File: src/rtl/even_parity_pkg.sv
// Shared definitions for the even-parity link: FSM state encoding and line levels.
package even_parity_pkg;

    typedef logic [2:0] state_t;

    localparam state_t ST_IDLE   = 3'd0;
    localparam state_t ST_START  = 3'd1;
    localparam state_t ST_DATA   = 3'd2;
    localparam state_t ST_PARITY = 3'd3;
    localparam state_t ST_STOP   = 3'd4;

    localparam logic TXD_IDLE  = 1'b1;
    localparam logic TXD_START = 1'b0;

endpackage

File: src/rtl/even_parity_gen.sv
// Combinational even-parity generator: parity makes popcount(data)+parity even.
module even_parity_gen #(
    parameter int DATA_W = 4
) (
    input  logic [DATA_W-1:0] data,
    output logic              parity
);

    assign parity = ^data;

endmodule

File: src/rtl/even_parity_frame_tx.sv
// Even-parity frame transmitter: start, DATA_W data bits LSB first, parity, stop.
// Every output is a flop; next values are decoded from the next state so txd never glitches.
module even_parity_frame_tx
    import even_parity_pkg::*;
#(
    parameter int DATA_W       = 4,
    parameter int CLKS_PER_BIT = 4
) (
    input  logic              clk,
    input  logic              rst_n,
    input  logic [DATA_W-1:0] din,
    input  logic              din_valid,
    output logic              din_ready,
    output logic              txd,
    output logic              par_out,
    output logic              busy,
    output logic              done
);

    localparam int BAUD_W = (CLKS_PER_BIT > 1) ? $clog2(CLKS_PER_BIT) : 1;
    localparam int BIT_W  = (DATA_W > 1) ? $clog2(DATA_W) : 1;
    localparam logic [BAUD_W-1:0] BAUD_LAST = BAUD_W'(CLKS_PER_BIT - 1);
    localparam logic [BIT_W-1:0]  BIT_LAST  = BIT_W'(DATA_W - 1);

    state_t              state_q, state_d;
    logic [BAUD_W-1:0]   baud_q, baud_d;
    logic [BIT_W-1:0]    bit_q, bit_d;
    logic [DATA_W-1:0]   shift_q, shift_d;
    logic                par_q, par_d;
    logic                txd_q, txd_d;
    logic                done_q, done_d;
    logic                busy_q, busy_d;
    logic                ready_q, ready_d;

    logic                din_par;
    logic                accept;
    logic                baud_end;
    logic                bit_end;

    even_parity_gen #(.DATA_W(DATA_W)) u_par_gen (
        .data   (din),
        .parity (din_par)
    );

    assign accept   = din_valid & ready_q;
    assign baud_end = (baud_q == BAUD_LAST);
    assign bit_end  = (bit_q == BIT_LAST);

    // State register plus all registered outputs; reset forces the idle line at once.
    always_ff @(posedge clk or negedge rst_n) begin
        if (!rst_n) begin
            state_q <= ST_IDLE;
            baud_q  <= '0;
            bit_q   <= '0;
            shift_q <= '0;
            par_q   <= 1'b0;
            txd_q   <= TXD_IDLE;
            done_q  <= 1'b0;
            busy_q  <= 1'b0;
            ready_q <= 1'b1;
        end else begin
            // NOTE: non-blocking so every flop samples pre-edge values, independent of statement order.
            state_q <= state_d;
            baud_q  <= baud_d;
            bit_q   <= bit_d;
            shift_q <= shift_d;
            par_q   <= par_d;
            txd_q   <= txd_d;
            done_q  <= done_d;
            busy_q  <= busy_d;
            ready_q <= ready_d;
        end
    end

    // Next state, baud counter, bit index, shift register and latched parity.
    always_comb begin
        // NOTE: defaults first so every path assigns every signal and no latch is inferred.
        state_d = state_q;
        baud_d  = baud_q;
        bit_d   = bit_q;
        shift_d = shift_q;
        par_d   = par_q;

        if (state_q != ST_IDLE) begin
            baud_d = baud_end ? '0 : baud_q + BAUD_W'(1);
        end

        case (state_q)
            ST_IDLE: begin
                if (accept) begin
                    state_d = ST_START;
                    baud_d  = '0;
                    bit_d   = '0;
                    shift_d = din;
                    par_d   = din_par;
                end
            end
            ST_START: begin
                if (baud_end) state_d = ST_DATA;
            end
            ST_DATA: begin
                if (baud_end) begin
                    shift_d = shift_q >> 1;
                    if (bit_end) begin
                        state_d = ST_PARITY;
                        bit_d   = '0;
                    end else begin
                        bit_d = bit_q + BIT_W'(1);
                    end
                end
            end
            ST_PARITY: begin
                if (baud_end) state_d = ST_STOP;
            end
            ST_STOP: begin
                if (baud_end) state_d = ST_IDLE;
            end
            default: begin
                state_d = ST_IDLE;
                baud_d  = '0;
                bit_d   = '0;
            end
        endcase
    end

    // Output decode from the next state, so each output is a flop with no combinational path.
    always_comb begin
        txd_d = TXD_IDLE;
        case (state_d)
            ST_START:  txd_d = TXD_START;
            ST_DATA:   txd_d = shift_d[0];
            ST_PARITY: txd_d = par_d;
            default:   txd_d = TXD_IDLE;
        endcase
        done_d  = (state_d == ST_STOP) && (baud_d == BAUD_LAST);
        busy_d  = (state_d != ST_IDLE);
        ready_d = (state_d == ST_IDLE);
    end

    assign din_ready = ready_q;
    assign txd       = txd_q;
    assign par_out   = par_q;
    assign busy      = busy_q;
    assign done      = done_q;

endmodule

File: config.mk
export PLATFORM = ihp-sg13g2
export DESIGN_NAME = even_parity_frame_tx
export DESIGN_NICKNAME = d
export VERILOG_FILES = /design/src/rtl/even_parity_pkg.sv /design/src/rtl/even_parity_gen.sv /design/src/rtl/even_parity_frame_tx.sv
export SDC_FILE = /design/constraint.sdc
export NUM_CORES = 1
export LEC_CHECK = 0
export ABC_AREA = 1
export BUFFER_PORTS_ARGS = -buffer_cell sg13g2_buf_2
export CAP_MARGIN = 25
export CORE_AREA = 22 22 85 88
export CTS_BUF_LIST = sg13g2_buf_16
export CTS_CLUSTER_SIZE = 5
export DETAILED_ROUTE_END_ITERATION = 7
export DIE_AREA = 0 0 107 110
export GPL_TIMING_DRIVEN = 0
export MAX_ROUTING_LAYER = Metal4
export PLACE_DENSITY = 0.57
export SLEW_MARGIN = 25
export SYNTH_ARGS = -nofsm -noshare
export SYNTH_HDL_FRONTEND = slang
export SYNTH_SLANG_ARGS = --single-unit
File: constraint.sdc
create_clock -name clk -period 0.9 [get_ports clk]
set_input_delay 0.135 -clock clk [delete_from_list [all_inputs] [get_ports clk]]
set_output_delay 0.135 -clock clk [all_outputs]
set_load 0.02 [all_outputs]
==> flow_summary.ini, run 1 <==
[global_routing]
grt_first_pass_wirelength_mm = 4.075
globalRoute.totalOverflow = 0
first_global_vias = 721
maximum_number_of_pins_on_one_net_before_global_route_repair = 9
initial_antenna_violation_count = 0
gr-usage-all-layers = 0.04505

[sta]
tightest_slew_ps = 223.4
finalCritPeriodShare = 1.049
fanout_violations = 0
timing_max_transition_violations_final = 0
finalClockSkew_ps = 1.040
slew_headroom = 0.9109
accumulated_negative_setup_slack_ps = -53.89
rsz0062_at_grt = true
final_setup_fails = 2
timing.fmax_mhz = 1059
fin_ws_ps = -44.30
report.final.hold_viol_count = 0
period_minus_slack_ps = 944.3

[floorplan]
well_tap_count = 0
die-width_um = 107
die_y_um = 110
io_pins = 12
coreArea_mm2 = 0.004041
initial_standard_cell_utilization_of_the_core = 0.3619
core.rowCount = 17
design.die.area_mm2 = 0.01177

[finish]
final_core_utilization = 0.4877
num-nets-final = 140
flow.area_growth_from_synthesis_pct = 34.74
sequential_cell_area_um2 = 792.9
post_route_design_area_mm2 = 0.001970
non_filler_instance_count_after_layout = 131
drive_above_1_share = 0.3206
multi_input_comb_area_um2 = 626.0
fillerInstances = 240
antenna_cells_inserted = 0

[yosys]
ys_types = 17
synth.top_cell.area_share = 0.5360
synth.net_count = 106
postSynth.topFlopCell = dfrbpq_1
post_synth_main_area_contributors = dfrbpq_1, nand2_1, inv_1
synth_top_cell_by_area = dfrbpq_1
synthesis.area_mm2 = 0.001462
yosysSeqAreaShare = 0.5360
ys_seq_elements = 16
synth_cells = 99
syn-mean-instance-area_um2 = 14.77
ys_warn_count = 1

[setup_path]
worst_r2r_path_cells = 8
critPathLaunch = state_q[0]
critical_path.endpoint_type = flip-flop
setup.worst_path.end = done
source_of_the_worst_register_to_register_timing_path = state_q[0]
worst-path-max-fanout = 3
r2r_setup_slack_ps = -40
cp_data_required_time_ps = 910
worst-endpoint-arrival_ps = 950
worstSetupStartpointType = flip-flop
criticalPathCategory = reg -> reg
rr_endpoint = done

[route]
drt_iter0_drc = 26
drt_pre_antenna_iters = 4
wl_per_cell_um = 18.32
route.antenna.remaining_nets = 0
post-route-drc-count = 0
wirelength_mm = 2.400
post_drt_via_cell_ratio = 5.160
num_vias = 676

[placed_design]
dpl-instance-area_mm2 = 0.001577
placedCellCount = 112
port_buffers = 11
final_hpwl_dp_mm = 1.781
gp_congestion = 0.5685

[pwr]
cellPowerDensity_mw_per_mm2 = 1800
design_power_total_mw = 3.548
worst_case_vdd_ir_drop_mv = 12.56
power_leakage_nw = 142.7

[flow_run]
drv_cap = 0

[clock_tree]
clock_tree_from_tritoncts = done
tritoncts.num_buffers = 5
postCtsHoldBufs = 0
clk_pin_slew_ps = 20
cts-htree-levels = 2
worstSkewPairLatency_ps = 130
cts_sinks = 16
ctsRootBufferMaster = buf_16
clock_tree.buffer_depth = 2

[outcome]
outcome = complete, but fails checks
violations_in_the_final_reports = negative setup slack

[hold_path]
worst_hold_path_type = in -> reg
hold_path.startpoint = din[3]
[cells by family after synthesis]
logic type,Yosys count,share of synthesized area
compound gates,11,0.07067
xor+xnor,5,0.04963
buf+inv,15,0.05832
simple gates,52,0.2854
flops,16,0.5360
[layout make-up]
| class | instances | share of cell area |
|---|---|---|
| flip-flops and latches | 16 | 0.4024 |
| inverters | 15 | 0.04420 |
| clock buffers | 5 | 0.1151 |
| repair buffers | 27 | 0.1206 |
| multi-input cells | 68 | 0.3177 |
[worst min-delay path by stage]
stage | endpoint | depth (start not counted) | slack, ps
after floorplan | baud_q[0] | 0 | 230
after global placement | bit_q[1] | 2 | 270
after detailed placement | bit_q[1] | 2 | 280
after CTS | shift_q[3] | 3 | 180
after global routing | shift_q[3] | 3 | 200
final | shift_q[3] | 3 | 190
[where the power goes]
group	internal, mW	switching (mW)	total (mW)
Clock	0.806	0.246	1.05
Sequential	1.40	0.111	1.52
Combinational	0.433	0.548	0.980
[sequential cells by signal, summed over array words and instances (netlist names)]
register and cells:
txd 1, din_ready 1, par_out 1, done 1
baud_q 2, state_q 3, bit_q 2, busy 1
shift_q 4
[cells in the mapped netlist, types with 3 or more instances]
library cell and instances:
nand2_1 27, a21oi_1 4, nor2_1 9, xnor2_1 4
nor2_2 4, o21ai_1 5, nand3_1 4, dfrbpq_1 16
inv_1 13, nor2b_1 3
[cell usage in the layout, fill, tap and decap left out, drive strengths merged]
cell type  synthesis  final
and2               1      1
nor2              13     13
nand2             29     29
a22oi              2      2
xor2               1      1
nor2b              3      3
buf                0     32
nand3              4      4
xnor2              4      4
a21oi              4      4
nand2b             1      1
nor3               1      1
inv               15     15
dfrbpq            16     16
o21ai              5      5
[stage by stage]
stage	hold slack, ps	setup slack [ps]
6_report	187.4	-44.30
5_1_grt	199.9	-118.3
4_1_cts	181.7	-28.16
3_5_place_dp	277.0	-146.6
3_3_place_gp	272.7	-139.8
2_1_floorplan	232.0	4.141
[worst max-delay path, cell delays in order, from the launching register on]
cell      delay [ps]
dfrbpq_2         180
nor2_2           100
nand2_2           70
buf_2            100
buf_1             80
xnor2_1           90
nor2_1            80
nand2_1           60
a21oi_1           70
[metal layers]
| metal | track usage | wire, um | up-vias |
|---|---|---|---|
| Metal1 | - | - | 384 |
| Metal2 | 0.08864 | 1457 | 289 |
| Metal3 | 0.04618 | 914 | 3 |
| Metal4 | 0 | 28 | 0 |
| Metal5 | - | 0 | - |
[timing repair]
item	in CTS	in global routing
setup endpoints to repair	9	11
pin swaps	7	12
setup buffers	10	5
resized for setup	8	10
No activity file was read; power rests on OpenSTA's default activity.
==> inputs of run 2 (changes only) <==
--- a/config.mk
+++ b/config.mk
@@ -5,7 +5,6 @@
 export SDC_FILE = /design/constraint.sdc
 export NUM_CORES = 1
 export LEC_CHECK = 0
-export ABC_AREA = 1
 export BUFFER_PORTS_ARGS = -buffer_cell sg13g2_buf_2
 export CAP_MARGIN = 25
 export CORE_AREA = 22 22 85 88
@@ -15,7 +14,7 @@
 export DIE_AREA = 0 0 107 110
 export GPL_TIMING_DRIVEN = 0
 export MAX_ROUTING_LAYER = Metal4
-export PLACE_DENSITY = 0.57
+export PLACE_DENSITY = 0.59
 export SLEW_MARGIN = 25
 export SYNTH_ARGS = -nofsm -noshare
 export SYNTH_HDL_FRONTEND = slang
==> run 2 against run 1 <==
The run still ends with negative setup slack unresolved; power increased by 5.7%; non-clock buffer count increased by 8; global-route usage increased by 0.56 points; clock skew about the same; combinational power increased by 15%; largest power group unchanged; routed wire length increased by 26%; largest cell class unchanged.
==> flow_summary.ini, run 2 <==
[route]
num_vias = 746
route.antenna.remaining_nets = 0
drt_pre_antenna_iters = 4
post-route-drc-count = 0
drt_iter0_drc = 32
wirelength_mm = 3.032
post_drt_via_cell_ratio = 5.921
wl_per_cell_um = 24.06

[yosys]
synthMostInstantiatedCell = dfrbpq_1
syn-mean-instance-area_um2 = 17.21
post_synthesis_share_of_cell_area_spent_on_xor_and_xnor_gates = 0.05688
synth_top_cell_by_area = dfrbpq_1
yosys.area_share.simple = 0.2370
ys_warn_count = 1
post_synth_most_frequent_cells = dfrbpq_1, inv_1, nand2_1
synth.net_count = 96
synth_comb_area_leader = simple AND/OR/NAND/NOR gates
synth_cells = 89
postSynth.topFlopCell = dfrbpq_1
post_synth_main_area_contributors = dfrbpq_1, nand3_1, xnor2_1
ys_types = 25
fraction_of_synthesized_area_in_multiplexers = 0.01185
synthesis.area_mm2 = 0.001531
yosysSeqAreaShare = 0.5119
synth_compound_area_frac = 0.1006
ys_seq_elements = 16
synth.top_cell.area_share = 0.5119

[setup_path]
criticalPathCategory = reg -> reg
worstSetupStartpointType = flip-flop
crit_path_cell_trace = buf_8, nand3_1, nor3_2, nor3_2, nand2b_1, o21ai_1
crit_path_top_delay_cell = dfrbpq_2
cp_data_required_time_ps = 900
critical-path-top-delay-family = simple AND/OR/NAND/NOR gates
worst-path-buf-inv = 1
critical_path.endpoint_type = flip-flop
cpMostUsedCell = nor3_2
worst-endpoint-arrival_ps = 960
critical_path.max_stage_delay_ps = 190
worst-path-max-fanout = 7

[sta]
finalCritPeriodShare = 1.067
report.final.hold_viol_count = 0
fin_ws_ps = -60.00
fanout_violations = 0
slew_headroom = 0.9051
finalClockSkew_ps = 1.537
timing.fmax_mhz = 1042
accumulated_negative_setup_slack_ps = -140.1
timing_max_transition_violations_final = 0
final_setup_fails = 6
rsz0062_at_grt = true
period_minus_slack_ps = 960.0
tightest_slew_ps = 238.0

[global_routing]
first_global_vias = 721
initial_antenna_violation_count = 0
grt_first_pass_wirelength_mm = 4.464
maximum_number_of_pins_on_one_net_before_global_route_repair = 9
globalRoute.totalOverflow = 0
gr-usage-all-layers = 0.05065

[pwr]
worst_case_vdd_ir_drop_mv = 9.362
power_leakage_nw = 134.6
cellPowerDensity_mw_per_mm2 = 1801

[finish]
reg.largest.list = shift_q x4, state_q x3
max_flop_register = shift_q
fillerInstances = 242
final_cell_mix = buf_1, buf_2, dfrbpq_1, nand2_1
flow.area_growth_from_synthesis_pct = 36.02
final_core_utilization = 0.5155
post_route_design_area_mm2 = 0.002083
drive_above_1_share = 0.3333
final_common_cell = buf_1
largest_reg_flops = 4
num-nets-final = 135
antenna_cells_inserted = 0

[outcome]
violations_in_the_final_reports = negative setup slack
outcome = complete, but fails checks

[clock_tree]
clock_tree_from_tritoncts = done
clk_pin_slew_ps = 20
worstSkewPairLatency_ps = 130
cts_sinks = 16
cts-htree-levels = 2
postCtsHoldBufs = 0
tritoncts.num_buffers = 5
ctsRootBufferMaster = buf_16
clock_tree.buffer_depth = 2

[hold_path]
worst_hold_path_type = in -> async

[floorplan]
io_pins = 12
initial_standard_cell_utilization_of_the_core = 0.3790
core.rowCount = 17
coreArea_mm2 = 0.004041
die-width_um = 107
well_tap_count = 0
die_y_um = 110
design.die.area_mm2 = 0.01177

[placed_design]
port_buffers = 11
final_hpwl_dp_mm = 1.957
dpl-instance-area_mm2 = 0.001675
gp_congestion = 0.5771

[flow_run]
drv_cap = 0
## run 2: cell types whose count changed after synthesis, moves of 4 or more
cell     before  now
nor3_1        1    5
nor2_1        9    5
nand3_1       4    8
nor2_2        4    0
inv_1        13    9
nand2_1      27    9
a22oi_1       2    6
## run 2: path summary, 6_finish.rpt
kind / endpoint / slack [ps] / from / cells past startpoint
min: txd / 190 / rst_n / 1
max: txd / -60 / state_q[1] / 6
min in group clk: shift_q[3] / 210 / din[3] / 3
max reg2reg: txd / -60 / state_q[1] / 6
max in group asynchronous: busy / 130 / rst_n / 3
min reg2reg: shift_q[1] / 290 / shift_q[1] / 2
## run 2: final cells by class
| class | instances | area, um2 | share of cell area |
|---|---|---|---|
| Inverter | 9 | 50.80 | 0.02439 |
| Clock buffer | 5 | 226.8 | 0.1089 |
| Buffer | 1 | 23.59 | 0.01132 |
| Multi-Input combinational cell | 61 | 678.6 | 0.3258 |
| Sequential cell | 16 | 794.7 | 0.3815 |
| Timing Repair Buffer | 34 | 308.4 | 0.1481 |
## run 2: kinds of logic after synthesis
kind of cell,Yosys count
flip-flops,16
AO/OA/AOI/OAI,15
buffers and inverters,12
AND/OR/NAND/NOR,39
multiplexers,1
XOR/XNOR,6
## run 2: layer usage
metal   global-route usage  vias to the layer above  wire, um
Metal5                   -                        -         0
Metal4                   0                        0        71
Metal3             0.05191                       15      1174
Metal2             0.09967                      338      1786
Metal1                   -                      393         -
## run 2: report_power, final
part | internal (mW) | total [mW] | switching (mW)
combinational | 0.549 | 1.13 | 0.576
sequential | 1.42 | 1.57 | 0.149
clock | 0.806 | 1.06 | 0.250
total | 2.77 | 3.75 | 0.976
## run 2: what timing repair did
item,4_1_cts,5_1_grt
pin swaps,7,5
endpoints found under the setup margin,14,14
hold endpoints to repair,0,0
resized for setup,20,8
setup buffers,6,11
## run 2: stage by stage
step / hold WS, ps / total power, mW / worst slack [ps] / cells
4_1_cts: 187.8 / 3.692 / -65.52 / 116
2_1_floorplan: 232.0 / 2.245 / -71.18 / 89
6_report: 193.4 / 3.750 / -60.00 / 126
5_1_grt: 191.4 / 3.911 / -118.9 / 126
3_3_place_gp: 280.4 / 2.463 / -222.4 / 100
3_5_place_dp: 284.1 / 2.511 / -314.8 / 106
==> inputs of run 3 (changes only) <==
--- a/config.mk
+++ b/config.mk
@@ -9,13 +9,14 @@
 export CAP_MARGIN = 25
 export CORE_AREA = 22 22 85 88
 export CTS_BUF_LIST = sg13g2_buf_16
+export CTS_CLUSTER_DIAMETER = 100
 export CTS_CLUSTER_SIZE = 5
 export DETAILED_ROUTE_END_ITERATION = 7
 export DIE_AREA = 0 0 107 110
 export GPL_TIMING_DRIVEN = 0
 export MAX_ROUTING_LAYER = Metal4
 export PLACE_DENSITY = 0.59
-export SLEW_MARGIN = 25
+export REMOVE_ABC_BUFFERS = 1
 export SYNTH_ARGS = -nofsm -noshare
 export SYNTH_HDL_FRONTEND = slang
 export SYNTH_SLANG_ARGS = --single-unit
==> run 3 against run 2 <==
Via count is 4.3% lower; largest cell class unchanged; register-to-register slack about the same; final cell count decreased by 4.0%; critical path type unchanged; non-clock buffer count shrank 5; the flow still finishes with violations (negative setup slack).
==> flow_summary.ini, run 3 (same netlist as run 2, synthesis figures left out) <==
[sta]
slew_headroom = 0.9069
fanout_violations = 0
finalCritPeriodShare = 1.059
report.final.hold_viol_count = 0
tightest_slew_ps = 233.3
fin_ws_ps = -53.25
final_setup_fails = 6
timing.fmax_mhz = 1049
rsz0062_at_grt = true
finalClockSkew_ps = 0.6141
timing_max_transition_violations_final = 0
worst_hold_slack_ps = 183.6
period_minus_slack_ps = 953.3
accumulated_negative_setup_slack_ps = -106.0

[floorplan]
die-width_um = 107
initial_standard_cell_utilization_of_the_core = 0.3790
coreArea_mm2 = 0.004041
design.die.area_mm2 = 0.01177
well_tap_count = 0
io_pins = 12
core.rowCount = 17
die_y_um = 110

[pwr]
p_sw_mw = 0.8927
clockPowerShare = 0.290
combPwrFrac = 0.281
power_leakage_nw = 140.9
cellPowerDensity_mw_per_mm2 = 1811
pwr-share-seq = 0.430
internal_power_mw = 2.734
worst_case_vdd_ir_drop_mv = 13.23
power.share.switching = 0.2461

[route]
drt_pre_antenna_iters = 4
routed.top_layer = Metal4
wire_length_on_metal2_mm = 1.377
num_vias = 714
route.antenna.remaining_nets = 0
post_drt_via_cell_ratio = 5.901
metal3_wirelength_from_detailed_routing_mm = 1.148
wirelength_mm = 2.567
metal4WireLength_um = 41
post-route-drc-count = 0
drt_iter0_drc = 36
wl_per_cell_um = 21.21

[finish]
num-nets-final = 130
largest_reg_flops = 4
final_common_cell = buf_2
max_flop_register = shift_q
drive_above_1_share = 0.2893
final_cell_mix = buf_2, buf_1, dfrbpq_1, inv_1, nand2_1
reg.largest.list = shift_q x4, state_q x3
non_filler_instance_count_after_layout = 121
flow.area_growth_from_synthesis_pct = 30.81
antenna_cells_inserted = 0

[flow_run]
drv_cap = 0

[setup_path]
cp_data_required_time_ps = 900
worst-path-max-fanout = 5
worst-endpoint-arrival_ps = 950
source_of_the_worst_register_to_register_timing_path = state_q[0]
criticalPathCategory = reg -> reg
critPathLaunch = state_q[0]
worstSetupStartpointType = flip-flop
critical_path.endpoint_type = flip-flop

[placed_design]
gp_congestion = 0.6230
placedCellCount = 104
port_buffers = 11
final_hpwl_dp_mm = 1.859
pre_cts_ws_ps = -226.7

[clock_tree]
postCtsHoldBufs = 0
worstSkewPairLatency_ps = 130
clock_tree.buffer_depth = 2
tritoncts.num_buffers = 5
cts-htree-levels = 2
ctsRootBufferMaster = buf_16
clk_pin_slew_ps = 20
cts_sinks = 16
clock_tree_from_tritoncts = done

[global_routing]
maximum_number_of_pins_on_one_net_before_global_route_repair = 9
gr-usage-all-layers = 0.04505
grt_first_pass_wirelength_mm = 4.024
initial_antenna_violation_count = 0
first_global_vias = 687
globalRoute.totalOverflow = 0

[hold_path]
worst_hold_path_type = in -> async

[outcome]
violations_in_the_final_reports = negative setup slack
outcome = complete, but fails checks
## run 3: routing by layer
layer	global-route usage	up-vias
Metal5	-	-
Metal4	0	0
Metal3	0.05191	14
Metal2	0.08129	315
Metal1	-	385
## run 3: power groups by stage
stage          sequential, mW  combinational, mW  clock (mW)
2_1_floorplan            1.58              0.536           0
3_3_place_gp             1.59              0.723           0
3_5_place_dp             1.54              0.829           0
4_1_cts                  1.55              0.926        1.07
5_1_grt                  1.58               1.13        1.09
6_report                 1.56               1.02        1.05
## run 3: path summary, 6_finish.rpt
path / end / slack (ps) / cells after the start
max reg2reg: txd / -50 / 7
min in group clk: shift_q[3] / 210 / 3
min reg2reg: shift_q[2] / 290 / 2
max in group asynchronous: par_out / 160 / 3
min: state_q[2] / 180 / 1
max: txd / -50 / 7
## run 3: layout make-up
class	count	area, um2
fill	240	2038
sequential	16	792.9
multi-input combinational	61	640.5
timing repair buffer	30	293.9
clock buffer	5	226.8
inverter	9	48.99
## run 3: per-stage QoR
| stage | util | total power, mW | area (um2) |
|---|---|---|---|
| 5_1_grt | 0.4957 | 3.802 | 2003 |
| 2_1_floorplan | - | 2.112 | 1455 |
| 4_1_cts | 0.4742 | 3.538 | 1916 |
| 6_report | 0.4957 | 3.627 | 2003 |
| 3_5_place_dp | 0.3974 | 2.365 | 1606 |
| 3_3_place_gp | 0.3848 | 2.317 | 1555 |
## run 3: what timing repair did
action,in CTS,in global routing
pin swaps,4,8
endpoints found under the setup margin,11,9
setup buffers,6,7
cloned,0,0
gates resized for setup,10,8
## run 3: critical path, stage by stage, from the launching register on
cell and delay, ps:
dfrbpq_2 200, buf_8 80, buf_1 120, nor3_2 70
buf_2 90, a22oi_1 80, nand2b_1 80, o21ai_1 100
